$ cat config.mk
export PLATFORM = ihp-sg13g2
export DESIGN_NAME = ro_meas_ctrl
export DESIGN_NICKNAME = d
export VERILOG_FILES = /design/src/rtl/ro_meas_ctrl.sv
export SDC_FILE = /design/constraint.sdc
export NUM_CORES = 1
export LEC_CHECK = 0
export BUFFER_PORTS_ARGS = -buffer_cell sg13g2_buf_2
export CAP_MARGIN = 20
export CORE_ASPECT_RATIO = 1.25
export CORE_MARGIN = 35
export CORE_UTILIZATION = 54
export CTS_CLUSTER_SIZE = 4
export DETAILED_ROUTE_END_ITERATION = 16
export GPL_ROUTABILITY_DRIVEN = 0
export GPL_TIMING_DRIVEN = 0
export PLACE_DENSITY = 0.78
export SYNTH_ARGS = -nofsm -noshare
export SYNTH_HDL_FRONTEND = slang
export SYNTH_SLANG_ARGS = --single-unit
$ cat constraint.sdc
create_clock -name clk -period 1.5 [get_ports clk]
set_clock_uncertainty 0.05 [all_clocks]
set_input_delay 0.075 -clock clk [delete_from_list [all_inputs] [get_ports clk]]
set_output_delay 0.075 -clock clk [all_outputs]
set_load 0.03 [all_outputs]
$ cat src/rtl/ro_meas_ctrl.sv
// Ring-oscillator measurement sequencer: enable, settle, count synchronized
// oscillator rising edges over a gate window, then publish with a done pulse.
module ro_meas_ctrl #(
    parameter int CNT_W      = 16,
    parameter int GATE_W     = 16,
    parameter int SETTLE_CYC = 8
) (
    input  logic              clk,
    input  logic              rst,
    input  logic              start,
    input  logic              abort,
    input  logic [GATE_W-1:0] gate_cycles,
    input  logic              ro_in,
    output logic              ro_en,
    output logic              busy,
    output logic              done,
    output logic [CNT_W-1:0]  count,
    output logic              overflow
);

    localparam int SET_W = (SETTLE_CYC > 2) ? $clog2(SETTLE_CYC) : 2;
    localparam int TMR_W = (GATE_W > SET_W) ? GATE_W : SET_W;
    localparam logic [TMR_W-1:0] SETTLE_LOAD = TMR_W'(SETTLE_CYC - 1);

    typedef enum logic [1:0] {IDLE, SETTLE, GATE, DONE} state_t;

    state_t             state, state_nx;
    logic [TMR_W-1:0]   tmr, tmr_nx;
    logic [GATE_W-1:0]  gate_q;
    logic [CNT_W-1:0]   acc;
    logic               ovf;
    logic               s1, s2, s3;
    logic               ro_edge;
    logic               accept;

    assign ro_edge = s2 & ~s3;
    assign accept  = (state == IDLE) && start && !abort;
    assign busy    = (state != IDLE);

    always_comb begin
        state_nx = state;
        tmr_nx   = tmr;
        case (state)
            IDLE: begin
                if (accept) begin
                    state_nx = SETTLE;
                    tmr_nx   = SETTLE_LOAD;
                end
            end
            SETTLE: begin
                if (abort) begin
                    state_nx = IDLE;
                end else if (tmr == '0) begin
                    if (gate_q == '0) begin
                        state_nx = DONE;
                    end else begin
                        state_nx = GATE;
                        tmr_nx   = TMR_W'(gate_q) - TMR_W'(1);
                    end
                end else begin
                    tmr_nx = tmr - TMR_W'(1);
                end
            end
            GATE: begin
                if (abort) begin
                    state_nx = IDLE;
                end else if (tmr == '0) begin
                    state_nx = DONE;
                end else begin
                    tmr_nx = tmr - TMR_W'(1);
                end
            end
            default: state_nx = IDLE;
        endcase
    end

    always_ff @(posedge clk) begin
        if (rst) begin
            state    <= IDLE;
            tmr      <= '0;
            gate_q   <= '0;
            acc      <= '0;
            ovf      <= 1'b0;
            s1       <= 1'b0;
            s2       <= 1'b0;
            s3       <= 1'b0;
            ro_en    <= 1'b0;
            done     <= 1'b0;
            count    <= '0;
            overflow <= 1'b0;
        end else begin
            state <= state_nx;
            tmr   <= tmr_nx;
            s1    <= ro_in;
            s2    <= s1;
            s3    <= s2;
            // Registered enable follows the state being entered, so it is low in DONE.
            ro_en <= (state_nx == SETTLE) || (state_nx == GATE);
            done  <= (state == DONE);
            if (accept) begin
                gate_q <= gate_cycles;
                acc    <= '0;
                ovf    <= 1'b0;
            end
            if ((state == GATE) && ro_edge) begin
                if (&acc) begin
                    ovf <= 1'b1;
                end else begin
                    acc <= acc + CNT_W'(1);
                end
            end
            if (state == DONE) begin
                count    <= acc;
                overflow <= ovf;
            end
        end
    end

endmodule

==> qor.csv, run 1 <==
metric,value,unit
insertion_delay,0.33,ns
tightest_slew,0.301,ns
mostFrequentLayoutCell,nand2_1,
drv_fanout,1,
hp-class,input pin to flop,
grt_pass1_vias,4063,
viasPerCell,6.12,
rr_worst_depth,8,
hold_end,tmr[7],
rows,34,
rsz0062_at_grt,true,
pin_count,41,
n_antenna_cell,0,
critical_path_class,flop to flop,
path_clk_slew,0.03,ns
fin_crit_sh,104,%
cts_tree,built,
start_kind,flop,
p_sw,1050,uW
antenna_found_initial,0,
whs_path_depth,5,
pwr-share-clk,27.4,%
final_cells,729,
p_leak,0.288,uW
final_cell_mix,"94 x nand2_1, 73 x tiehi, 71 x buf_1, 62 x dfrbpq_1, 51 x buf_2",
swShare,21.1,%
hp-start,rst,
syn_inst,509,
cp_common_cell,o21ai_1,
drt_pass1_iterations,4,
setup_viol,8,
post-dp-hpwl,13.0,mm
combPwrFrac,17.2,%
cp_cell_sequence,"nor4_2, nand2_2, buf_8, or3_1, a221oi_1, buf_4, o21ai_1, o21ai_1",
p_seq_share,55.4,%
worstSetupEndpointType,flop,
portBuffers,40,
final_nets,745,
drt-initial-drc-count,400,
cts_root_buf,buf_4,
cts_made_buffers,17,
dr_total_vias,4463,
route.detailed.drc,0,
seq_area_frac_synth,46.9,%
violations,"fanout limit, setup timing",
start_util,56.0,%
period_needed,1.56,ns
grt_pass1_wl,27.2,mm
grt_max_degree,17,
r2r_setup_slack,-0.06,ns
ant_nets,0,
finalHoldViolations,0,
r2r-start,gate_q[4],
powerDensity,498,mW/mm^2
dp.cells,647,
avgSynthCellArea,15.0,sq um
synth.distinct_cells,36,
area_growth,30.8,%
total_power,4970,uW
clock-sinks,73,
drive_above_1_share,17.1,%
cp_data_arrival_time,1.71,ns
required,1.65,ns
peakVddDrop,6.54,mV
die_h,203,um
slew_viol_final,0,
final_util,73.2,%
chipWidth,176,um
max_slew_margin,88.0,%
clock.fmax,642,MHz
synth_ff_type,dfrbpq_1,
max_stage_delay,0.25,ns
cap_viol_max_count,0,
clockBufferDepth,2,
fin_hold_ws,0.0335,ns
reg2reg_to,tmr[9],
coreArea,0.0136,sq mm
wl,18.2,mm
dp_worst_setup_slack,-0.355,ns
tapCellCount,0,
ys_seq_elements,73,
critPathSlowestCell,nor4_2,
wl_per_cell,24.9,um
yosys_warnings,1,
die_area,0.0358,sq mm
power.internal,3920,uW
track_usage,6.64,%
syn_area,0.00763,sq mm
finalWorstSetupSlack,-0.0580,ns
status,"complete, but fails checks",
grt-ovfl-total,0,
htree_levels,4,
path_max_fanout,8,
==> cells in the mapped netlist (2+ instances only) <==
cell type	number	area share, %
nor2_1	39	3.7
o21ai_1	45	5.3
a21oi_1	50	5.9
nor4_2	2	0.57
dfrbpq_1	73	47
nand2_1	98	9.3
and3_1	3	0.50
nor3_1	16	1.9
inv_1	13	0.93
nor2b_1	12	1.4
or4_1	3	0.57
nand3b_1	6	1.0
nand4_1	12	1.7
buf_4	6	1.1
buf_8	5	1.5
or2_1	5	0.59
xor2_1	6	1.1
a22oi_1	14	2.0
buf_1	23	2.2
nor4_1	4	0.57
or3_1	5	0.83
nand3_1	23	2.7
a21o_1	9	1.5
and4_1	5	0.95
nand2b_1	9	1.1
xnor2_1	2	0.38
and2_1	7	0.83
buf_2	2	0.24
a221oi_1	5	0.95
==> logic make-up after synthesis <==
logic type      count (synthesis)  synth area share [%]
compound gates                124                  15.9
xor+xnor                        8                  1.52
buf+inv                        50                  6.63
flops                          73                  46.9
other cells                     1                0.0951
simple gates                  253                  29.0
==> power by group through the flow <==
stage          clock network [uW]  logic, uW  registers, uW
2_1_floorplan                   0        487           2770
6_report                     1360        857           2760
3_3_place_gp                    0        615           2770
5_1_grt                      1470        931           2760
3_5_place_dp                    0        656           2770
4_1_cts                      1380        746           2750
==> stage by stage <==
step / setup TNS [ns] / cell area, sq um
5_1_grt: -1.51 / 9980
3_5_place_dp: -8.72 / 8710
3_3_place_gp: -3.58 / 8520
4_1_cts: 0 / 9680
2_1_floorplan: 0 / 8160
6_report: -0.313 / 9980
==> metal layers <==
layer	share of wire [%]	global-route usage [%]	vias up	wire length, um
Metal5	0.077	0	-	14
Metal4	9.0	0.290	4	1630
Metal3	34	8.32	259	6190
Metal2	57	19.1	2018	10300
Metal1	-	-	2182	-
==> cell type report <==
| type | count | area [sq um] |
|---|---|---|
| Fill cell | 641 | 3650 |
| Multi-Input combinational cell | 385 | 3650 |
| Sequential cell | 73 | 3600 |
| Timing Repair Buffer | 131 | 1360 |
| Tie cell | 73 | 530 |
| Clock buffer | 17 | 392 |
| Buffer | 30 | 345 |
| Inverter | 13 | 70.8 |
| Clock inverter | 7 | 38.1 |
==> worst max path at each step <==
| stage | start | endpoint | slack (ns) | cells past startpoint |
|---|---|---|---|---|
| 5_1_grt | gate_q[0] | tmr[15] | -0.14 | 8 |
| 3_3_place_gp | gate_q[0] | tmr[15] | -0.20 | 8 |
| 2_1_floorplan | gate_q[0] | tmr[10] | 0.03 | 8 |
| 3_5_place_dp | state[1] | acc[11] | -0.35 | 10 |
| 6_report | gate_q[4] | tmr[9] | -0.06 | 8 |
| 4_1_cts | tmr[4] | tmr[9] | 0.002 | 9 |
==> flip-flops by register name, indices dropped and copies added (netlist names) <==
name,count
count,16
acc,16
gate_q,16
s2,1
s1,1
ro_en,1
done,1
tmr,16
ovf,1
state,2
s3,1
overflow,1
==> repair_timing <==
item                                   CTS  global route
hold buffers                            19             0
setup buffers                           17            30
endpoints found under the hold margin   21             0
pin swaps                               10            31
gates resized for setup                 29            41
setup endpoints to repair               34            38
==> critical path, delay by kind of cell (launching register included) <==
family | cells | cell delay (ns)
and+or+nand+nor | 3 | 0.54
AOI/OAI and AO/OA | 3 | 0.33
buffers and inverters | 2 | 0.30
DFF | 1 | 0.21
Power figures use the tool's default switching activity.
==> run 2: changes to the inputs <==
==> config.mk (replaced) <==
export PLATFORM = ihp-sg13g2
export DESIGN_NAME = ro_meas_ctrl
export DESIGN_NICKNAME = d
export VERILOG_FILES = /design/src/rtl/ro_meas_ctrl.sv
export SDC_FILE = /design/constraint.sdc
export NUM_CORES = 1
export LEC_CHECK = 0
export ABC_AREA = 1
export BUFFER_PORTS_ARGS = -buffer_cell sg13g2_buf_2
export CAP_MARGIN = 20
export CORE_ASPECT_RATIO = 1.1
export CORE_MARGIN = 35
export CORE_UTILIZATION = 53
export CTS_CLUSTER_SIZE = 4
export DETAILED_ROUTE_END_ITERATION = 16
export GPL_ROUTABILITY_DRIVEN = 0
export GPL_TIMING_DRIVEN = 0
export PLACE_DENSITY = 0.77
export SYNTH_ARGS = -nofsm -noshare
export SYNTH_HDL_FRONTEND = slang
export SYNTH_SLANG_ARGS = --single-unit
==> run 2 against run 1 <==
The flow still finishes with violations (fanout limit, setup timing). Sequential cell count unchanged. Critical path depth up 14. Cell count up 24%. Critical endpoint is now acc[10].
==> qor.csv, run 2 <==
metric,value,unit,change
area_growth,58.1,%,
combPwrFrac,15.7,%,-1.5 points
synth.distinct_cells,26,,-28%
tightest_slew,0.625,ns,+0.324 ns
p_leak,0.211,uW,-27%
insertion_delay,0.33,ns,about the same
drv_fanout,1,,unchanged
setup_viol,36,,+28
viasPerCell,6.23,,+1.8%
die_area,0.0351,sq mm,-1.8%
ff_latch_area,0.00359,sq mm,-0.15%
wl,26.8,mm,+48%
max_stage_delay,0.22,ns,-0.03 ns
n_antenna_cell,0,,unchanged
wl_metal4,4.81,mm,+200%
die_h,193,um,-4.8%
antenna_found_initial,0,,unchanged
seq_area_frac_synth,49.0,%,+2.1 points
tapCellCount,0,,unchanged
ant_nets,0,,unchanged
synth.area.top_cells,"dfrbpq_1 49%, a21oi_1 11%, nand2_1 6.8%",,
powerDensity,440,mW/mm^2,-12%
routed-wl-metal3,8.54,mm,+38%
pin_count,41,,unchanged
worstSetupEndpointType,flop,,
p_sw,1100,uW,+4.6%
cap_viol_max_count,0,,unchanged
slew_viol_final,0,,unchanged
rsz0062_at_grt,true,,
yosys_warnings,1,,unchanged
fin_crit_sh,155,%,+51 points
rr_worst_depth,22,,+14
final_cell_mix,"231 x buf_1, 73 x tiehi, 67 x inv_1, 65 x a21oi_1, 65 x dfrbpq_1",,
worstSetupStartpoint,acc[2],,
syn_area,0.00730,sq mm,-4.3%
critPathSlowestCell,dfrbpq_1,,
start_util,55.7,%,-0.25 points
path_max_fanout,8,,unchanged
synth_ff_type,dfrbpq_1,,
final_util,88.1,%,+15 points
avgSynthCellArea,14.4,sq um,-3.7%
swShare,21.6,%,+0.53 points
peakVddDrop,8.46,mV,+29%
grt_pass1_vias,5189,,+28%
drive_above_1_share,24.4,%,+7.2 points
drt-initial-drc-count,545,,+36%
final_cells,903,,+24%
synth_top_area_share,49.0,%,+2.1 points
cts_root_buf,buf_4,,
grt_pass1_wl,37.4,mm,+37%
wl_per_cell,29.7,um,+19%
multi_input_area,0.00343,sq mm,-5.9%
finalWorstSetupSlack,-0.820,ns,-0.762 ns
chipWidth,182,um,+3.2%
status,"complete, but fails checks",,
yosys.area.top_type,dfrbpq_1,,
coreArea,0.0131,sq mm,-3.9%
grt-ovfl-total,0,,unchanged
worstSetupEndpoint,acc[10],,
clockBufferDepth,2,,unchanged
max_slew_margin,75.1,%,-13 points
r2r_setup_slack,-0.82,ns,-0.76 ns
period_needed,2.32,ns,+0.762 ns
hp-class,input pin to flop,,
start_kind,flop,,
grt_max_degree,17,,unchanged
wl_metal2,13.4,mm,+30%
clock-sinks,73,,unchanged
cts_made_buffers,17,,unchanged
route.detailed.drc,0,,unchanged
topRoutingLayerUsed,Metal5,,
final_nets,911,,+22%
post-dp-hpwl,11.9,mm,-8.4%
synth_common_cells,"86 x a21oi_1, 73 x dfrbpq_1, 69 x inv_1",,
track_usage,9.28,%,+2.6 points
mostFrequentLayoutCell,buf_1,,
cp_common_cell,nor2_2,,
r2r-start,acc[2],,
finalHoldViolations,0,,unchanged
htree_levels,4,,unchanged
dr_total_vias,5630,,+26%
synthMostInstantiatedCell,a21oi_1,,
fin_setup_tns,-26.64,ns,-26.32 ns
critical_path_class,flop to flop,,
required,1.65,ns,about the same
cp_cell_sequence,"inv_2, nor2_2, inv_2, nor2_2, nand2_2, nor2_2, nand2_2, buf_2, nor2_2, nand2_2, nor2_2, nand2_2, nor2_2, nand2_2, nor2_2, nand2_2, o21ai_1, buf_4, buf_8, buf_16, a21oi_2, nor3_2",,
portBuffers,39,,-2.5%
pwr-share-clk,30.0,%,+2.6 points
ys_seq_elements,73,,unchanged
fillers,375,,-41%
violations,"fanout limit, setup timing",,
cts_tree,built,,
worst_path_dominant_cell_family,simple AND/OR/NAND/NOR gates,,
fin_hold_ws,0.157,ns,+0.124 ns
power.internal,3980,uW,+1.3%
dp.cells,639,,-1.2%
cp_data_arrival_time,2.47,ns,+0.76 ns
rows,31,,-8.8%
p_seq_share,54.3,%,-1.1 points
syn_inst,506,,-0.59%
drt_pass1_iterations,4,,unchanged
clock.fmax,431,MHz,-33%
path_clk_slew,0.04,ns,about the same
reg2reg_to,acc[10],,
cp_num_buf_inv,6,,+4
cp.depth,22,,+14
-- run 2: changes by cell type in the layout (fill, tap and decap cells not counted), sizes merged, moves of 11 or more --
cell	before	now
buf	159	325
nand3	23	34
nand2	99	82
nor3	16	27
inv	20	78
a22oi	14	1
a21oi	51	86
nor2	40	20
-- run 2: how the worst min path moves through the flow --
stage	start	to	slack (ns)	cells past startpoint
detailed placement	abort	state[0]	0.16	2
floorplan	abort	state[0]	0.08	1
CTS	start	state[0]	0.07	6
global route	start	gate_q[1]	0.16	5
global placement	abort	state[0]	0.16	2
finish	start	gate_q[1]	0.16	5
-- run 2: power groups by stage --
stage / Combinational (uW) / Clock, uW / Sequential (uW)
3_3_place_gp: 384 / 0 / 2780
3_5_place_dp: 409 / 0 / 2780
2_1_floorplan: 306 / 0 / 2770
4_1_cts: 693 / 1460 / 2750
5_1_grt: 863 / 1600 / 2760
6_report: 798 / 1520 / 2760
-- run 2: worst register-to-register path, stage by stage, from the launching register on --
cell and delay [ns]:
dfrbpq_1 0.22, inv_2 0.07, nor2_2 0.07, inv_2 0.05
nor2_2 0.09, nand2_2 0.07, nor2_2 0.09, nand2_2 0.08
buf_2 0.09, nor2_2 0.11, nand2_2 0.09, nor2_2 0.09
nand2_2 0.08, nor2_2 0.09, nand2_2 0.08, nor2_2 0.10
nand2_2 0.10, o21ai_1 0.13, buf_4 0.14, buf_8 0.09
buf_16 0.08, a21oi_2 0.04, nor3_2 0.11
-- run 2: timing repair --
item / in CTS / in global routing
hold buffers: 19 / 0
pin swaps: 45 / 50
endpoints found under the hold margin: 23 / 0
setup endpoints to repair: 36 / 47
setup buffers: 233 / 28
resized for setup: 84 / 52
-- run 2: cells by family after synthesis --
logic type      synth area share [%]
compound gates                  16.0
xor+xnor                        1.59
buf+inv                         8.94
flops                           49.0
other cells                   0.0994
simple gates                    24.4
-- run 2: layout make-up --
type                       count  share of cell area (%)
inverter                      71                    3.65
clock inverter                 7                   0.330
timing repair buffer         294                    24.0
sequential                    73                    31.1
buffer                        25                    2.70
multi-input combinational    335                    29.7
tie                           73                    4.59
clock buffer                  25                    3.90
-- run 2: stage by stage --
step	power (uW)	worst slack (ns)	instance area (sq um)
2_1_floorplan	3080	-0.525	7900
3_3_place_gp	3160	-0.838	8250
3_5_place_dp	3190	-1.38	8410
4_1_cts	4900	-0.651	11300
5_1_grt	5220	-0.976	11500
6_report	5070	-0.820	11500
-- run 2: routing by layer --
| layer | vias to the layer above | track usage (%) |
|---|---|---|
| Metal4 | 20 | 2.21 |
| Metal3 | 610 | 10.8 |
| Metal1 | 2432 | - |
| Metal5 | - | 0 |
| Metal2 | 2568 | 26.2 |
==> run 3: changes to the inputs <==
==> constraint.sdc (replaced) <==
create_clock -name clk -period 1.9 [get_ports clk]
set_clock_uncertainty 0.05 [all_clocks]
set_input_delay 0.095 -clock clk [delete_from_list [all_inputs] [get_ports clk]]
set_output_delay 0.095 -clock clk [all_outputs]
set_load 0.03 [all_outputs]
==> run 3 against run 2 <==
The run still ends with fanout limit, setup timing unresolved. Sequential share of layout area is 2.7 points higher. Setup slack better by 0.41 ns. Critical path depth shrank 1. Fmax is 0.60% higher. Sequential power is 21% lower. Combinational power is 30% lower. Worst hold slack worse by 0.047 ns. Critical endpoint is now tmr[9].
==> qor.csv, run 3 (same netlist as run 2, synthesis figures left out) <==
metric,value,unit,change
grt_pass1_wl,28.2,mm,-25%
drv_fanout,1,,unchanged
grt_pass1_vias,4261,,-18%
wl_per_cell,23.2,um,-22%
coreArea,0.0131,sq mm,unchanged
slew_viol_final,0,,unchanged
clockBufferDepth,2,,unchanged
chipWidth,182,um,unchanged
ff_latch_area,0.00359,sq mm,unchanged
grt-ovfl-total,0,,unchanged
start_util,55.7,%,unchanged
max_slew_margin,86.6,%,+11 points
tightest_slew,0.337,ns,-0.288 ns
antenna_found_initial,0,,unchanged
finalWorstSetupSlack,-0.406,ns,+0.414 ns
period_needed,2.31,ns,-0.0138 ns
powerDensity,365,mW/mm^2,-17%
multi_input_area,0.00338,sq mm,-1.6%
grt_max_degree,17,,unchanged
violations,"fanout limit, setup timing",,
cp_common_cell,nand3_1,,
cp_cell_sequence,"inv_1, nand4_1, buf_2, nor3_2, buf_1, nand3_1, buf_1, nor3_2, nand3_1, nor3_2, nand3_1, nand2_1, nand2_2, nand3_1, buf_4, buf_16, nand2_2, buf_8, buf_16, nand2_2, nor2b_2",,
start_kind,flop,,
p_seq_share,56.1,%,+1.8 points
cts_tree,built,,
worst_path_dominant_cell_family,simple AND/OR/NAND/NOR gates,,
route.detailed.drc,0,,unchanged
peakVddDrop,3.42,mV,-60%
critPathSlowestCell,dfrbpq_1,,
worstSetupEndpointType,flop,,
p_sw,759,uW,-31%
fin_hold_ws,0.111,ns,-0.0467 ns
post-dp-hpwl,11.6,mm,-2.5%
drt-initial-drc-count,384,,-30%
path_clk_slew,0.03,ns,about the same
path_max_fanout,8,,unchanged
n_antenna_cell,0,,unchanged
viasPerCell,5.61,,-10%
htree_levels,4,,unchanged
critical_path_class,flop to flop,,
swShare,19.6,%,-2.1 points
use_metal3,8.70,%,-2.1 points
dr_total_vias,4512,,-20%
cts_made_buffers,17,,unchanged
area_growth,45.4,%,
pin_count,41,,unchanged
final_util,81.0,%,-7.1 points
rows,31,,unchanged
portBuffers,39,,unchanged
wl,18.6,mm,-31%
die_h,193,um,unchanged
drt_pass1_iterations,4,,unchanged
status,"complete, but fails checks",,
cap_viol_max_count,0,,unchanged
cp_data_arrival_time,2.46,ns,about the same
max_stage_delay,0.17,ns,-0.05 ns
fillers,501,,+34%
die_area,0.0351,sq mm,unchanged
power.internal,3110,uW,-22%
fin_setup_tns,-6.42,ns,+20.22 ns
combPwrFrac,14.5,%,-1.2 points
p_leak,0.241,uW,+15%
metal2_usage,19.8,%,-6.4 points
hp-class,input pin to flop,,
finalHoldViolations,0,,unchanged
drive_above_1_share,23.1,%,-1.2 points
cts_root_buf,buf_4,,
mostFrequentLayoutCell,buf_1,,
setup_viol,22,,-39%
cp_num_buf_inv,8,,+2
top_usage_layer,Metal2,,
track_usage,6.95,%,-2.3 points
ant_nets,0,,unchanged
required,2.06,ns,+0.41 ns
total_power,3870,uW,-24%
tapCellCount,0,,unchanged
clock-sinks,73,,unchanged
gr-usage-metal4,0.703,%,-1.5 points
rsz0062_at_grt,true,,
insertion_delay,0.34,ns,about the same
fin_crit_sh,121,%,-33 points
clock.fmax,434,MHz,+0.60%
final_nets,812,,-11%
final_cell_mix,"147 x buf_1, 73 x tiehi, 71 x inv_1, 68 x a21oi_1, 65 x dfrbpq_1",,
pwr-share-clk,29.4,%,-0.6 points
-- run 3: changes by cell type in the layout (fill, tap and decap cells not counted), moves of 2 or more --
cell,before,now
buf_2,55,44
buf_16,8,6
nand2_2,38,26
buf_8,26,23
a21oi_2,21,18
inv_2,9,5
buf_1,231,147
a21oi_1,65,68
nand2_1,44,56
inv_1,67,71
-- run 3: per-stage QoR --
step | setup WS, ns | std cells | area (sq um)
finish | -0.406 | 804 | 10600
global route | -0.569 | 804 | 10600
CTS | -0.330 | 788 | 10100
detailed placement | -0.962 | 639 | 8350
global placement | -0.475 | 617 | 8190
floorplan | -0.125 | 578 | 7830
-- run 3: worst reg2reg max path, stage by stage, from the launching register on --
cell	delay (ns)
dfrbpq_1	0.17
inv_1	0.06
nand4_1	0.12
buf_2	0.11
nor3_2	0.10
buf_1	0.11
nand3_1	0.11
buf_1	0.11
nor3_2	0.12
nand3_1	0.14
nor3_2	0.12
nand3_1	0.12
nand2_1	0.07
nand2_2	0.07
nand3_1	0.06
buf_4	0.11
buf_16	0.07
nand2_2	0.07
buf_8	0.10
buf_16	0.08
nand2_2	0.03
nor2b_2	0.10
-- run 3: worst paths after layout --
kind,from,end,slack [ns],cells after the start
max,tmr[4],tmr[9],-0.41,21
min,start,state[0],0.11,6
max reg2reg,tmr[4],tmr[9],-0.41,21
min reg2reg,s1,s2,0.21,1
-- run 3: cell type report --
class | count | area share, %
timing repair buffer | 196 | 18.4
tie | 73 | 4.99
buffer | 24 | 2.60
multi-input combinational | 335 | 31.8
inverter | 71 | 3.83
clock inverter | 7 | 0.359
clock buffer | 25 | 4.24
sequential | 73 | 33.8
-- run 3: what timing repair did --
item,in CTS,in global routing
setup endpoints to repair,36,36
pin swaps,25,47
setup buffers,103,33
endpoints found under the hold margin,23,2
hold buffers,18,2
resized for setup,53,56
-- run 3: layer usage --
layer | vias to the layer above | part of all wire [%] | wire, um
Metal5 | - | 0.11 | 20
Metal3 | 290 | 34 | 6290
Metal4 | 5 | 10 | 1860
Metal1 | 2231 | - | -
Metal2 | 1986 | 56 | 10400
-- run 3: power by group through the flow --
stage	Sequential, uW	Clock (uW)	Combinational (uW)
finish	2170	1140	560
CTS	2170	1150	494
detailed placement	2190	0	318
global placement	2190	0	302
floorplan	2190	0	241
global route	2180	1220	610
